$ cat src/rtl/button_event_scheduler_pkg.sv
`default_nettype none
// -----------------------------------------------------------------------------
// btn_pkg: shared types and helpers for the button event scheduler.  Rev 1.0
// -----------------------------------------------------------------------------
package btn_pkg;

  typedef enum logic [1:0] {
    IDLE   = 2'd0,
    HOLD   = 2'd1,
    REPEAT = 2'd2
  } chan_state_t;

  // Event-id width for a given channel count (channel count is always >= 2).
  function automatic int id_w(input int n);
    return (n > 1) ? $clog2(n) : 1;
  endfunction

endpackage
`default_nettype wire

$ cat src/rtl/button_event_scheduler_if.sv
`default_nettype none
// -----------------------------------------------------------------------------
// button_event_scheduler_if: valid/ready event port toward the control unit. Rev 1.0
// -----------------------------------------------------------------------------
interface button_event_scheduler_if #(
  parameter int ID_W = 2
);
  logic            evt_valid;
  logic            evt_ready;
  logic [ID_W-1:0] evt_id;
  logic            evt_repeat;

  modport master (
    output evt_valid,
    output evt_id,
    output evt_repeat,
    input  evt_ready
  );

  modport slave (
    input  evt_valid,
    input  evt_id,
    input  evt_repeat,
    output evt_ready
  );
endinterface
`default_nettype wire

$ cat src/rtl/button_event_scheduler_channel.sv
`default_nettype none
// -----------------------------------------------------------------------------
// btn_channel: per-button sync, debounce, hold/repeat FSM and pending slot. Rev 1.0
// -----------------------------------------------------------------------------
module btn_channel
  import btn_pkg::*;
#(
  parameter int DEB_N  = 2_000_000,
  parameter int DEB_W  = 21,
  parameter int HOLD_N = 50_000_000,
  parameter int REP_N  = 10_000_000,
  parameter int HOLD_W = 26
) (
  input  logic clk,
  input  logic rst,
  input  logic btn_raw_i,
  input  logic grant_i,
  output logic btn_level_o,
  output logic pend_o,
  output logic pend_rep_o
);

  logic              sync1_q, sync2_q;
  logic [DEB_W-1:0]  deb_cnt_q, deb_cnt_d;
  logic              level_q, level_d;
  chan_state_t       state_q, state_d;
  logic [HOLD_W-1:0] hold_cnt_q, hold_cnt_d;
  logic              pend_q, pend_d;
  logic              pend_rep_q, pend_rep_d;
  logic              post, post_rep;

  always_ff @(posedge clk or posedge rst) begin
    if (rst) begin
      sync1_q    <= 1'b0;
      sync2_q    <= 1'b0;
      deb_cnt_q  <= '0;
      level_q    <= 1'b0;
      state_q    <= IDLE;
      hold_cnt_q <= '0;
      pend_q     <= 1'b0;
      pend_rep_q <= 1'b0;
    end else begin
      sync1_q    <= btn_raw_i;
      sync2_q    <= sync1_q;
      deb_cnt_q  <= deb_cnt_d;
      level_q    <= level_d;
      state_q    <= state_d;
      hold_cnt_q <= hold_cnt_d;
      pend_q     <= pend_d;
      pend_rep_q <= pend_rep_d;
    end
  end

  // Symmetric debounce: any sample agreeing with the current level restarts the count.
  always_comb begin
    deb_cnt_d = deb_cnt_q;
    level_d   = level_q;
    if (sync2_q == level_q) begin
      deb_cnt_d = '0;
    end else if (deb_cnt_q == DEB_W'(DEB_N - 1)) begin
      level_d   = sync2_q;
      deb_cnt_d = '0;
    end else begin
      deb_cnt_d = deb_cnt_q + 1'b1;
    end
  end

  always_comb begin
    state_d    = state_q;
    hold_cnt_d = hold_cnt_q;
    post       = 1'b0;
    post_rep   = 1'b0;
    if (!level_q) begin
      state_d    = IDLE;
      hold_cnt_d = '0;
    end else begin
      case (state_q)
        IDLE: begin
          post       = 1'b1;
          hold_cnt_d = '0;
          state_d    = HOLD;
        end
        HOLD: begin
          if (hold_cnt_q == HOLD_W'(HOLD_N - 1)) begin
            post       = 1'b1;
            post_rep   = 1'b1;
            hold_cnt_d = '0;
            state_d    = REPEAT;
          end else begin
            hold_cnt_d = hold_cnt_q + 1'b1;
          end
        end
        REPEAT: begin
          if (hold_cnt_q == HOLD_W'(REP_N - 1)) begin
            post       = 1'b1;
            post_rep   = 1'b1;
            hold_cnt_d = '0;
          end else begin
            hold_cnt_d = hold_cnt_q + 1'b1;
          end
        end
        default: begin
          state_d    = IDLE;
          hold_cnt_d = '0;
        end
      endcase
    end
  end

  // A post into a slot being granted this cycle refills it; into a full slot it is lost.
  always_comb begin
    pend_d     = pend_q;
    pend_rep_d = pend_rep_q;
    if (grant_i) begin
      pend_d     = 1'b0;
      pend_rep_d = 1'b0;
    end
    if (post && (!pend_q || grant_i)) begin
      pend_d     = 1'b1;
      pend_rep_d = post_rep;
    end
  end

  assign btn_level_o = level_q;
  assign pend_o      = pend_q;
  assign pend_rep_o  = pend_rep_q;

endmodule
`default_nettype wire

$ cat src/rtl/button_event_scheduler.sv
`default_nettype none
// -----------------------------------------------------------------------------
// button_event_scheduler: debounced buttons to round-robin press/repeat events. Rev 1.0
// -----------------------------------------------------------------------------
module button_event_scheduler
  import btn_pkg::*;
#(
  parameter int NBTN   = 4,
  parameter int DEB_N  = 2_000_000,
  parameter int DEB_W  = 21,
  parameter int HOLD_N = 50_000_000,
  parameter int REP_N  = 10_000_000,
  parameter int HOLD_W = 26
) (
  input  logic                          clk,
  input  logic                          rst,
  input  logic [NBTN-1:0]               btn_raw_i,
  output logic [NBTN-1:0]               btn_level_o,
  button_event_scheduler_if.master      evt_if
);

  localparam int ID_W = id_w(NBTN);
  localparam logic [ID_W:0] NBTN_W = (ID_W + 1)'(NBTN);

  logic [NBTN-1:0] pend, pend_rep, grant_vec, rotated;
  logic            any_pend, load;
  logic [ID_W-1:0] sel_off, grant_id;
  logic [ID_W:0]   sum, nxt;

  logic            valid_q, valid_d;
  logic [ID_W-1:0] id_q, id_d;
  logic            rep_q, rep_d;
  logic [ID_W-1:0] rr_ptr_q, rr_ptr_d;

  for (genvar i = 0; i < NBTN; i++) begin : g_chan
    btn_channel #(
      .DEB_N  (DEB_N),
      .DEB_W  (DEB_W),
      .HOLD_N (HOLD_N),
      .REP_N  (REP_N),
      .HOLD_W (HOLD_W)
    ) u_chan (
      .clk         (clk),
      .rst         (rst),
      .btn_raw_i   (btn_raw_i[i]),
      .grant_i     (grant_vec[i]),
      .btn_level_o (btn_level_o[i]),
      .pend_o      (pend[i]),
      .pend_rep_o  (pend_rep[i])
    );
  end

  // Rotate so bit 0 is the channel at rr_ptr; the lowest set bit is then the winner.
  always_comb begin
    rotated  = NBTN'({pend, pend} >> rr_ptr_q);
    any_pend = |pend;
    sel_off  = '0;
    for (int k = NBTN - 1; k >= 0; k--) begin
      if (rotated[k]) sel_off = ID_W'(k);
    end
    sum = {1'b0, rr_ptr_q} + {1'b0, sel_off};
    if (sum >= NBTN_W) sum = sum - NBTN_W;
    grant_id = sum[ID_W-1:0];
    nxt = {1'b0, grant_id} + 1'b1;
    if (nxt == NBTN_W) nxt = '0;
  end

  assign load = !valid_q || evt_if.evt_ready;

  always_comb begin
    valid_d   = valid_q;
    id_d      = id_q;
    rep_d     = rep_q;
    rr_ptr_d  = rr_ptr_q;
    grant_vec = '0;
    if (load) begin
      valid_d = any_pend;
      if (any_pend) begin
        id_d                = grant_id;
        rep_d               = pend_rep[grant_id];
        grant_vec[grant_id] = 1'b1;
        rr_ptr_d            = nxt[ID_W-1:0];
      end
    end
  end

  always_ff @(posedge clk or posedge rst) begin
    if (rst) begin
      valid_q  <= 1'b0;
      id_q     <= '0;
      rep_q    <= 1'b0;
      rr_ptr_q <= '0;
    end else begin
      valid_q  <= valid_d;
      id_q     <= id_d;
      rep_q    <= rep_d;
      rr_ptr_q <= rr_ptr_d;
    end
  end

  assign evt_if.evt_valid  = valid_q;
  assign evt_if.evt_id     = id_q;
  assign evt_if.evt_repeat = rep_q;

endmodule
`default_nettype wire

$ cat src/flat_wrapper.sv
// flat-port wrapper written by rule: the top's interface ports become plain ports
module button_event_scheduler_flat import btn_pkg::*;
#(
  parameter int NBTN   = 4,
  parameter int DEB_N  = 2_000_000,
  parameter int DEB_W  = 21,
  parameter int HOLD_N = 50_000_000,
  parameter int REP_N  = 10_000_000,
  parameter int HOLD_W = 26
)
  (clk, rst, btn_raw_i, btn_level_o, evt_if_evt_valid, evt_if_evt_id, evt_if_evt_repeat, evt_if_evt_ready);
  button_event_scheduler_if #(.ID_W((2))) evt_if_i ();
  input  logic clk;
  input  logic rst;
  input  logic [NBTN-1:0] btn_raw_i;
  output logic [NBTN-1:0] btn_level_o;
  output wire logic [$bits(evt_if_i.evt_valid)-1:0] evt_if_evt_valid;
  output wire logic [$bits(evt_if_i.evt_id)-1:0] evt_if_evt_id;
  output wire logic [$bits(evt_if_i.evt_repeat)-1:0] evt_if_evt_repeat;
  input wire logic [$bits(evt_if_i.evt_ready)-1:0] evt_if_evt_ready;
  assign evt_if_evt_valid = evt_if_i.evt_valid;
  assign evt_if_evt_id = evt_if_i.evt_id;
  assign evt_if_evt_repeat = evt_if_i.evt_repeat;
  assign evt_if_i.evt_ready = evt_if_evt_ready;
  button_event_scheduler #(.NBTN(NBTN), .DEB_N(DEB_N), .DEB_W(DEB_W), .HOLD_N(HOLD_N), .REP_N(REP_N), .HOLD_W(HOLD_W)) u_core (.clk(clk), .rst(rst), .btn_raw_i(btn_raw_i), .btn_level_o(btn_level_o), .evt_if(evt_if_i));
endmodule
$ cat config.mk
export PLATFORM = ihp-sg13g2
export DESIGN_NAME = button_event_scheduler_flat
export DESIGN_NICKNAME = d
export VERILOG_FILES = /design/src/rtl/button_event_scheduler_pkg.sv /design/src/rtl/button_event_scheduler_if.sv /design/src/rtl/button_event_scheduler_channel.sv /design/src/rtl/button_event_scheduler.sv /design/src/flat_wrapper.sv
export SDC_FILE = /design/constraint.sdc
export NUM_CORES = 1
export LEC_CHECK = 0
export ABC_AREA = 1
export BUFFER_PORTS_ARGS = -buffer_cell sg13g2_buf_2
export CORE_UTILIZATION = 60
export CTS_CLUSTER_SIZE = 6
export DETAILED_ROUTE_END_ITERATION = 10
export PLACE_DENSITY = 0.83
export RECOVER_POWER = 25
export SETUP_SLACK_MARGIN = 0.5
export SYNTH_ARGS = -nofsm -noshare
export SYNTH_HDL_FRONTEND = slang
export SYNTH_SLANG_ARGS = --single-unit
$ cat constraint.sdc
create_clock -name clk -period 8.5 [get_ports clk]
set_clock_uncertainty 0.1 [all_clocks]
set_input_delay 1.7 -clock clk [delete_from_list [all_inputs] [get_ports clk]]
set_output_delay 1.7 -clock clk [all_outputs]
set_load 0.01 [all_outputs]
==> results of run 1 <==
state kept, by name (all words and copies together), names as in the netlist:
signal	count
u_core.evt_if.evt_valid	1
u_core.g_chan.u_chan.deb_cnt_q	84
u_core.g_chan.u_chan.hold_cnt_q	104
u_core.evt_if.evt_id	2
u_core.g_chan.u_chan.btn_level_o	4
u_core.g_chan.u_chan.pend_o	4
u_core.g_chan.u_chan.sync1_q	4
u_core.evt_if.evt_repeat	1
u_core.g_chan.u_chan.sync2_q	4
u_core.g_chan.u_chan.state_q	8
u_core.g_chan.u_chan.pend_rep_o	4
u_core.rr_ptr_q	2
cells in the final DEF (no fill, tap or decap), drive strengths merged:
master    n
nor2    240
nor2b    32
inv     206
nor3    201
nand3    48
and2      4
xor2      5
nand2   168
o21ai    21
and3      3
nand2b   20
nand3b    6
xnor2     4
nor4     25
buf     105
a21o      6
dfrbpq  222
a21oi    33
a22oi     2
nand4    33
mux2      4
per-stage QoR:
step / instance area (um2) / total power [mW] / hold slack (ns)
2_1_floorplan: 19800 / 1.61 / 0.0836
3_3_place_gp: 20000 / 1.62 / 0.0846
3_5_place_dp: 20000 / 1.63 / 0.0842
4_1_cts: 22000 / 2.72 / 0.0886
5_1_grt: 21900 / 2.78 / 0.0976
6_report: 21900 / 2.71 / 0.0912
area by class of cell:
type	count	area, um2	share of cell area, %
Timing Repair Buffer	56	430	1.96
Multi-Input combinational cell	855	7430	34.0
Inverter	206	1120	5.12
Sequential cell	222	10900	49.7
Clock buffer	49	2030	9.26
where the power goes:
part | switching (mW) | internal (mW)
clock network | 0.326 | 0.757
registers | 0.0163 | 1.46
logic | 0.0983 | 0.0533
total | 0.440 | 2.27
cells by family (layout without fill, tap and decap cells):
family                 after synthesis  count (layout)
AND/OR/NAND/NOR                    780             780
buffers and inverters              232             311
flip-flops                         222             222
AO/OA/AOI/OAI                       62              62
XOR/XNOR                             9               9
multiplexers                         4               4
how the worst min path moves through the flow:
stage,startpoint,end,slack [ns],cells after the start
2_1_floorplan,u_core.g_chan[0].u_chan.sync1_q$_DFF_PP0_,u_core.g_chan[0].u_chan.sync2_q$_DFF_PP0_,0.08,0
3_3_place_gp,u_core.g_chan[1].u_chan.sync1_q$_DFF_PP0_,u_core.g_chan[1].u_chan.sync2_q$_DFF_PP0_,0.08,0
3_5_place_dp,u_core.g_chan[3].u_chan.sync1_q$_DFF_PP0_,u_core.g_chan[3].u_chan.sync2_q$_DFF_PP0_,0.08,0
4_1_cts,u_core.g_chan[3].u_chan.sync1_q$_DFF_PP0_,u_core.g_chan[3].u_chan.sync2_q$_DFF_PP0_,0.09,0
5_1_grt,u_core.g_chan[2].u_chan.sync1_q$_DFF_PP0_,u_core.g_chan[2].u_chan.sync2_q$_DFF_PP0_,0.1,0
6_report,u_core.g_chan[2].u_chan.sync1_q$_DFF_PP0_,u_core.g_chan[2].u_chan.sync2_q$_DFF_PP0_,0.09,0
metal layers:
layer	vias up	global-route usage (%)
Metal1	4562	-
Metal2	3819	21.5
Metal3	151	12.5
Metal4	0	0.103
Metal5	-	0
==> results_dict.tcl, run 1 <==
set metrics [dict create \
    crit_end "u_core.g_chan[1].u_chan.hold_cnt_q[18]$_DFF_PP0_" \
    period_minus_slack_ns 3.27 \
    drt_first_pass_iters 4 \
    synth_top_cell_by_area "dfrbpq_1" \
    fill_cells 1420 \
    endpoint_kind "async pin" \
    die-area_mm2 0.0469 \
    antenna_found_initial 0 \
    ys.flop_type "dfrbpq_1" \
    setup_viol 0 \
    numCtsBuffers 46 \
    dp_cells 1339 \
    crit_top_cell "buf_1" \
    metal2Wirelength_um 16100 \
    io_pins 15 \
    yosysWarningCount 1 \
    instances_no_fill 1388 \
    synthSimpleGateAreaFrac_pct 34.3 \
    ys_types 27 \
    rsz0062_at_grt "false" \
    drv_fanout 0 \
    path_cells "buf_2, inv_1, buf_1, buf_1, buf_1, buf_1, buf_1, buf_1" \
    syn_to_final_growth_pct 10.8 \
    cts_sinks 222 \
    grt_max_degree 9 \
    vias_per_cell 6.15 \
    vdd_drop_max_mv 1.93 \
    placementRows 47 \
    cts_buffer_depth 3 \
    relSlewSlack_pct 87.1 \
    metal4_length_um 771 \
    grt_pass1_vias 8559 \
    hold_buffers 0 \
    nets 1394 \
    track_usage_pct 8.26 \
    finalSetupTns_ns 0 \
    drtIter0Drc 438 \
    r2r-start "u_core.g_chan[3].u_chan.hold_cnt_q[0]$_DFF_PP0_" \
    wl_um 28800 \
    path_clk_slew_ns 0.02 \
    coreArea_mm2 0.0321 \
    wl_per_cell_um 20.8 \
    hold_viol 0 \
    synth_nets 1316 \
    vias 8532 \
    cts-root-buf "buf_8" \
    num_antenna_cells 0 \
    cp_slowest_cell "buf_1" \
    synthMuxAreaShare_pct 0.367 \
    status "complete, no violations" \
    power.leakage_nw 781 \
    crit_type "input port to async pin" \
    fin_util_pct 68.1 \
    wl_metal3_um 11900 \
    path_depth 8 \
    drc_errors 0 \
    cts_resized 0 \
    initial_utilization_pct 61.5 \
    crit_buf_inv 8 \
    dp_hpwl_um 21100 \
    grt_pass1_wl_um 48800 \
    ys_seq_elements 222 \
    synth.most_common_cell "nor2_1" \
    crit_arrival_ns 3.29 \
    synth_comb_area_leader "simple AND/OR/NAND/NOR gates" \
    reg2reg_to "u_core.g_chan[3].u_chan.hold_cnt_q[25]$_DFF_PP0_" \
    r2r_setup_slack_ns 5.90 \
    cpLargestDelayFamily "buffers and inverters" \
    netlist_area_mm2 0.0198 \
    crit_path_start_kind "input port" \
    ys_seq_area_share_pct 55.0 \
    netlist_instances 1309 \
    syn_area_per_cell_um2 15.1 \
    crit_path_max_fanout 8 \
    top_layer_used "Metal4" \
    nWellTaps 0 \
    port_buffers 14 \
    preCtsSetupSlack_ns 4.91 \
    worst_pin_slew_ns 0.323 \
    reg2reg_depth 12 \
    synthTopCellsByArea "dfrbpq_1 (55%), nor2_1 (8.5%), nor3_1 (8.2%), nand2_1 (5.7%), inv_1 (5.7%)" \
    place_congestion 0.463 \
    yosysTopAreaCellShare_pct 55.0 \
    insertion_delay_ns 0.30 \
    required_ns 8.52 \
    slew_viol_final 0 \
    layout_setup_ws_ns 5.23 \
    max_freq_mhz 305 \
    critPathLaunch "rst" \
    cts_setup_buffers 0 \
    drv_cap 0 \
    htreeDepth 3 \
    die_h_um 216 \
    synthTopCellsByCount "nor2_1 (232), dfrbpq_1 (222), inv_1 (206)" \
    drive_above_1_share_pct 6.56 \
    dieWidth_um 216 \
    synth_compound_area_share_pct 2.97 \
    antenna_left 0 \
    timing.final.crit_share_pct 38.5 \
    cpPeakStageDelay_ns 0.25 \
    grt-ovfl-total 0 \
    power_density_mw_per_mm2 124 \
    tritoncts "done" \
    worstHoldPathType "flop to flop" \
    synth_xor_area_share_pct 0.661 \
]
Note: power is estimated with default switching activity, not from simulation.
==> run 2: changes to the inputs <==
==> constraint.sdc (replaced) <==
create_clock -name clk -period 3.4 [get_ports clk]
set_clock_uncertainty 0.1 [all_clocks]
set_input_delay 0.68 -clock clk [delete_from_list [all_inputs] [get_ports clk]]
set_output_delay 0.68 -clock clk [all_outputs]
set_load 0.01 [all_outputs]
==> run 2 against run 1 <==
Die area stayed put. Power increased by 150%. Via count down 0.23%. Register-to-register slack got worse by 4.8 ns. Worst hold slack lost 0.00088 ns. Critical path depth is 4 higher. Clock power increased to 2.5 times the previous value. Flip-flop and latch count did not move.
==> results_dict.tcl, run 2 (same netlist as run 1, synthesis figures left out) <==
set metrics [dict create \
    status "complete, no violations" \
    clockPowerShare_pct 40.1 \
    antenna_found_initial 0 \
    crit_path_max_fanout 5 \
    nWellTaps 0 \
    endpoint_kind "flop" \
    power_density_mw_per_mm2 307 \
    path_cells "nand2_1, nor3_2, nand4_1, nor3_2, nand4_1, nor3_2, nand4_1, nor2_1, nand3_1, nand2_1, nand2_1, nor2b_1" \
    reg2reg_depth 12 \
    coreArea_mm2 0.0321 \
    drc_errors 0 \
    grt_pass1_vias 8436 \
    dieWidth_um 216 \
    worstHoldPathType "flop to flop" \
    required_ns 3.47 \
    syn_to_final_growth_pct 11.6 \
    cts_buffer_depth 3 \
    hold_start "u_core.g_chan[3].u_chan.sync1_q$_DFF_PP0_" \
    reg.largest.list "u_core.g_chan.u_chan.hold_cnt_q: 104 flops, u_core.g_chan.u_chan.deb_cnt_q: 84 flops, u_core.g_chan.u_chan.state_q: 8 flops" \
    cp_slowest_cell "nand4_1" \
    dp_hpwl_um 20600 \
    hold_viol 0 \
    grt_max_degree 9 \
    nets 1398 \
    power_frac_seq_pct 54.5 \
    slew_viol_final 0 \
    crit_path_start_kind "flop" \
    crit_arrival_ns 2.33 \
    worstHoldEndpoint "u_core.g_chan[3].u_chan.sync2_q$_DFF_PP0_" \
    hold_depth 0 \
    cts_resized 0 \
    crit_type "flop to flop" \
    place_area_mm2 0.0200 \
    antenna_left 0 \
    cts_sinks 222 \
    drt_first_pass_iters 5 \
    wl_um 28400 \
    p_sw_mw 1.09 \
    hold_buffers 0 \
    finalSetupTns_ns 0 \
    port_buffers 14 \
    r2r-start "u_core.g_chan[3].u_chan.hold_cnt_q[0]$_DFF_PP0_" \
    place_congestion 0.457 \
    fill_cells 1462 \
    timing.final.crit_share_pct 66.3 \
    relSlewSlack_pct 86.7 \
    grt_pass1_wl_um 48400 \
    htreeDepth 3 \
    grt-ovfl-total 0 \
    rsz0062_at_grt "false" \
    largest_reg_flops 104 \
    power.leakage_nw 763 \
    drtIter0Drc 452 \
    vias_per_cell 6.11 \
    cts_setup_buffers 0 \
    vias 8512 \
    wl_per_cell_um 20.4 \
    p_int_mw 5.67 \
    sw_frac_of_total_pct 16.1 \
    numCtsBuffers 46 \
    drive_above_1_share_pct 8.55 \
    setup_viol 0 \
    io_pins 15 \
    tritoncts "done" \
    drv_cap 0 \
    initial_utilization_pct 61.5 \
    cpLargestDelayFamily "simple AND/OR/NAND/NOR gates" \
    num_antenna_cells 0 \
    crit_buf_inv 0 \
    path_clk_slew_ns 0.02 \
    vdd_drop_max_mv 5.38 \
    period_minus_slack_ns 2.25 \
    placementRows 47 \
    drv_fanout 0 \
    max_freq_mhz 444 \
    die_h_um 216 \
    track_usage_pct 8.11 \
    r2r_setup_slack_ns 1.15 \
    regMostFlops "u_core.g_chan.u_chan.hold_cnt_q" \
    cts-root-buf "buf_8" \
    worst_pin_slew_ns 0.334 \
    final_area_mm2 0.0220 \
    die-area_mm2 0.0469 \
    layout_commonest_cell "nor2_1" \
    combPwrFrac_pct 5.5 \
    reg2reg_to "u_core.g_chan[3].u_chan.hold_cnt_q[25]$_DFF_PP0_" \
    cpPeakStageDelay_ns 0.30 \
    insertion_delay_ns 0.30 \
    final_cell_mix "nor2_1 (232), dfrbpq_1 (222), inv_1 (206)" \
]
## run 2: how the worst max path moves through the flow
stage                                                               start                                                to  slack, ns  depth (start not counted)
after floorplan                                                       rst               u_core.evt_if.evt_id[0]$_DFFE_PP0P_       0.51                          1
after CTS                 u_core.g_chan[3].u_chan.hold_cnt_q[0]$_DFF_PP0_  u_core.g_chan[3].u_chan.hold_cnt_q[25]$_DFF_PP0_       1.14                         12
final                     u_core.g_chan[3].u_chan.hold_cnt_q[0]$_DFF_PP0_  u_core.g_chan[3].u_chan.hold_cnt_q[25]$_DFF_PP0_       1.15                         12
after global routing      u_core.g_chan[3].u_chan.hold_cnt_q[0]$_DFF_PP0_  u_core.g_chan[3].u_chan.hold_cnt_q[25]$_DFF_PP0_       0.85                         12
after global placement    u_core.g_chan[3].u_chan.hold_cnt_q[0]$_DFF_PP0_  u_core.g_chan[3].u_chan.hold_cnt_q[25]$_DFF_PP0_       1.29                         12
after detailed placement  u_core.g_chan[3].u_chan.hold_cnt_q[0]$_DFF_PP0_  u_core.g_chan[3].u_chan.hold_cnt_q[25]$_DFF_PP0_       1.17                         12
## run 2: power groups by stage
stage               combinational, mW  sequential (mW)  clock (mW)
floorplan                       0.286             3.71           0
global route                    0.429             3.69        2.83
finish                          0.369             3.68        2.71
detailed placement              0.371             3.71           0
CTS                             0.373             3.68        2.74
global placement                0.357             3.71           0
## run 2: final cells by class
| type | instances | area [um2] | share of cell area, % |
|---|---|---|---|
| Timing Repair Buffer | 60 | 457 | 2.07 |
| Sequential cell | 222 | 10900 | 49.3 |
| Clock buffer | 49 | 2030 | 9.19 |
| Inverter | 206 | 1120 | 5.09 |
| Multi-Input combinational cell | 855 | 7560 | 34.3 |
## run 2: stage by stage
step / utilization [%] / total power, mW / std cells / hold WS (ns) / setup slack (ns)
after floorplan: - / 4.00 / 1309 / 0.0836 / 0.507
after global placement: 62.3 / 4.06 / 1343 / 0.0839 / 1.29
after detailed placement: 62.3 / 4.08 / 1343 / 0.0842 / 1.17
after CTS: 68.6 / 6.79 / 1392 / 0.0902 / 1.14
after global routing: 68.6 / 6.95 / 1392 / 0.0909 / 0.846
final: 68.6 / 6.76 / 1392 / 0.0903 / 1.15
## run 2: metal layers
metal   part of all wire (%)  GRT usage (%)  wire length, um  vias up
Metal1                     -              -                -     4575
Metal4                   2.7         0.0840              766        0
Metal5                     0              0                0        -
Metal3                    42           12.2            11900      156
Metal2                    55           21.2            15700     3781
==> run 3: changes to the inputs <==
==> constraint.sdc (replaced) <==
create_clock -name clk -period 2.11 [get_ports clk]
set_clock_uncertainty 0.1 [all_clocks]
set_input_delay 0.422 -clock clk [delete_from_list [all_inputs] [get_ports clk]]
set_output_delay 0.422 -clock clk [all_outputs]
set_load 0.01 [all_outputs]
==> run 3 against run 2 <==
The flow now finishes with violations (setup timing). Sequential power increased by 62%. First-iteration DRC count increased to 3.4 times the previous value. Final cell count increased by 39%. Combinational power increased to 2.6 times the previous value.
==> results_dict.tcl, run 3 (same netlist as run 1, synthesis figures left out) <==
set metrics [dict create \
    cts_sinks 222 \
    drt_first_pass_iters 5 \
    status "complete, but fails checks" \
    regArea_mm2 0.0109 \
    setup_viol 15 \
    relSlewSlack_pct 79.6 \
    reg.largest.list "u_core.g_chan.u_chan.hold_cnt_q: 104 flops, u_core.g_chan.u_chan.deb_cnt_q: 84 flops, u_core.g_chan.u_chan.state_q: 8 flops" \
    numCtsBuffers 46 \
    cts_buffer_depth 3 \
    crit_path_max_fanout 2 \
    endpoint_kind "flop" \
    drive_above_1_share_pct 28.7 \
    worstHoldPathType "flop to flop" \
    tritoncts "done" \
    drtIter0Drc 1534 \
    placementRows 47 \
    path_clk_slew_ns 0.03 \
    layout_commonest_cell "buf_1" \
    insertion_delay_ns 0.32 \
    nWellTaps 0 \
    htreeDepth 3 \
    vias 13313 \
    timing.final.crit_share_pct 110 \
    power_density_mw_per_mm2 412 \
    drv_fanout 0 \
    crit_arrival_ns 2.36 \
    critPathLaunch "u_core.g_chan[0].u_chan.hold_cnt_q[0]$_DFF_PP0_" \
    num_antenna_cells 0 \
    drc_errors 0 \
    instances_no_fill 1934 \
    hold_buffers 0 \
    grt_max_degree 9 \
    vdd_drop_max_mv 12.2 \
    reg2reg_depth 22 \
    dp_cells 1351 \
    hold_viol 0 \
    vias_per_cell 6.88 \
    path_cells "nand2_2, nor2b_2, buf_1, buf_1, buf_1, buf_1, buf_2, buf_2, buf_2, buf_2, buf_1, buf_1, buf_2, buf_8, buf_8, buf_2, buf_2, buf_1, buf_1, buf_2, nor2_1, nor3_1" \
    fill_cells 780 \
    layout_setup_ws_ns -0.210 \
    crit_path_start_kind "flop" \
    nets 1919 \
    track_usage_pct 11.8 \
    total_power_mw 11.6 \
    cp_slowest_cell "dfrbpq_2" \
    hold_slack_ns 0.0972 \
    violations "setup timing" \
    cts-root-buf "buf_8" \
    largest_reg_flops 104 \
    place_congestion 0.455 \
    dieWidth_um 216 \
    final_cell_mix "buf_1 (451), dfrbpq_1 (203), nor2_1 (175)" \
    r2r-start "u_core.g_chan[0].u_chan.hold_cnt_q[0]$_DFF_PP0_" \
    rsz0062_at_grt "true" \
    drv_cap 0 \
    cpPeakStageDelay_ns 0.21 \
    port_buffers 14 \
    grt_pass1_wl_um 67300 \
    place_area_mm2 0.0203 \
    wl_um 60900 \
    required_ns 2.15 \
    dp_hpwl_um 21600 \
    multi_input_area_mm2 0.00882 \
    syn_to_final_growth_pct 42.9 \
    finalSetupTns_ns -0.653 \
    cpLargestDelayFamily "buffers and inverters" \
    max_freq_mhz 431 \
    hold_start "u_core.g_chan[0].u_chan.sync1_q$_DFF_PP0_" \
    path_depth 22 \
    coreArea_mm2 0.0321 \
    final_area_mm2 0.0282 \
    grt-ovfl-total 0 \
    crit_type "flop to flop" \
    period_minus_slack_ns 2.32 \
    hold_depth 0 \
    die-area_mm2 0.0469 \
    slew_viol_final 0 \
    worst_pin_slew_ns 0.512 \
    antenna_left 0 \
    antenna_found_initial 0 \
    crit_buf_inv 18 \
    grt_pass1_vias 10484 \
    initial_utilization_pct 61.5 \
    power.leakage_nw 529 \
    regMostFlops "u_core.g_chan.u_chan.hold_cnt_q" \
    io_pins 15 \
    die_h_um 216 \
    wl_per_cell_um 31.5 \
]
## run 3: repair_timing
item / in CTS / in global routing
resized for setup: 105 / 339
gates cloned: 0 / 0
setup buffers: 364 / 149
setup endpoints to repair: 89 / 146
pin swaps: 95 / 146
## run 3: routing by layer
| layer | up-vias | routed length, um | GRT usage (%) |
|---|---|---|---|
| Metal4 | 31 | 11900 | 1.97 |
| Metal2 | 6203 | 29000 | 33.5 |
| Metal5 | - | 135 | 0 |
| Metal3 | 1439 | 20000 | 14.1 |
| Metal1 | 5640 | - | - |
## run 3: final timing paths
path                                                                   end  slack, ns
max                        u_core.g_chan[0].u_chan.hold_cnt_q[3]$_DFF_PP0_      -0.21
min                              u_core.g_chan[0].u_chan.sync2_q$_DFF_PP0_        0.1
max reg2reg                u_core.g_chan[0].u_chan.hold_cnt_q[3]$_DFF_PP0_      -0.21
min reg2reg                      u_core.g_chan[0].u_chan.sync2_q$_DFF_PP0_        0.1
max in group asynchronous  u_core.g_chan[3].u_chan.btn_level_o$_DFFE_PP0P_       0.71
min in group asynchronous                   u_core.rr_ptr_q[0]$_DFFE_PP0P_       0.35
## run 3: metrics by stage
| step | worst slack [ns] | utilization [%] |
|---|---|---|
| after floorplan | 0.300 | - |
| after global placement | 0.198 | 63.0 |
| after detailed placement | 0.0502 | 63.0 |
| after CTS | 0.286 | 79.4 |
| after global routing | -0.229 | 87.8 |
| final | -0.210 | 87.8 |
## run 3: worst reg2reg max path: cells and delay by family (launching register included)
kind                   cells  stage delay (ns)
AND/OR/NAND/NOR            4             0.39
buffers and inverters     18             1.49
flip-flops                 1             0.21
## run 3: cell type report
type	instances	share of cell area (%)
Sequential cell	222	38.6
Multi-Input combinational cell	855	31.2
Timing Repair Buffer	581	17.9
Clock buffer	70	7.72
Inverter	206	4.51
## run 3: report_power, final
group          switching (mW)  total [mW]  internal (mW)
registers              0.0782        5.95           5.88
logic                   0.606       0.946          0.340
clock network            1.56        4.73           3.17
total                    2.25        11.6           9.38
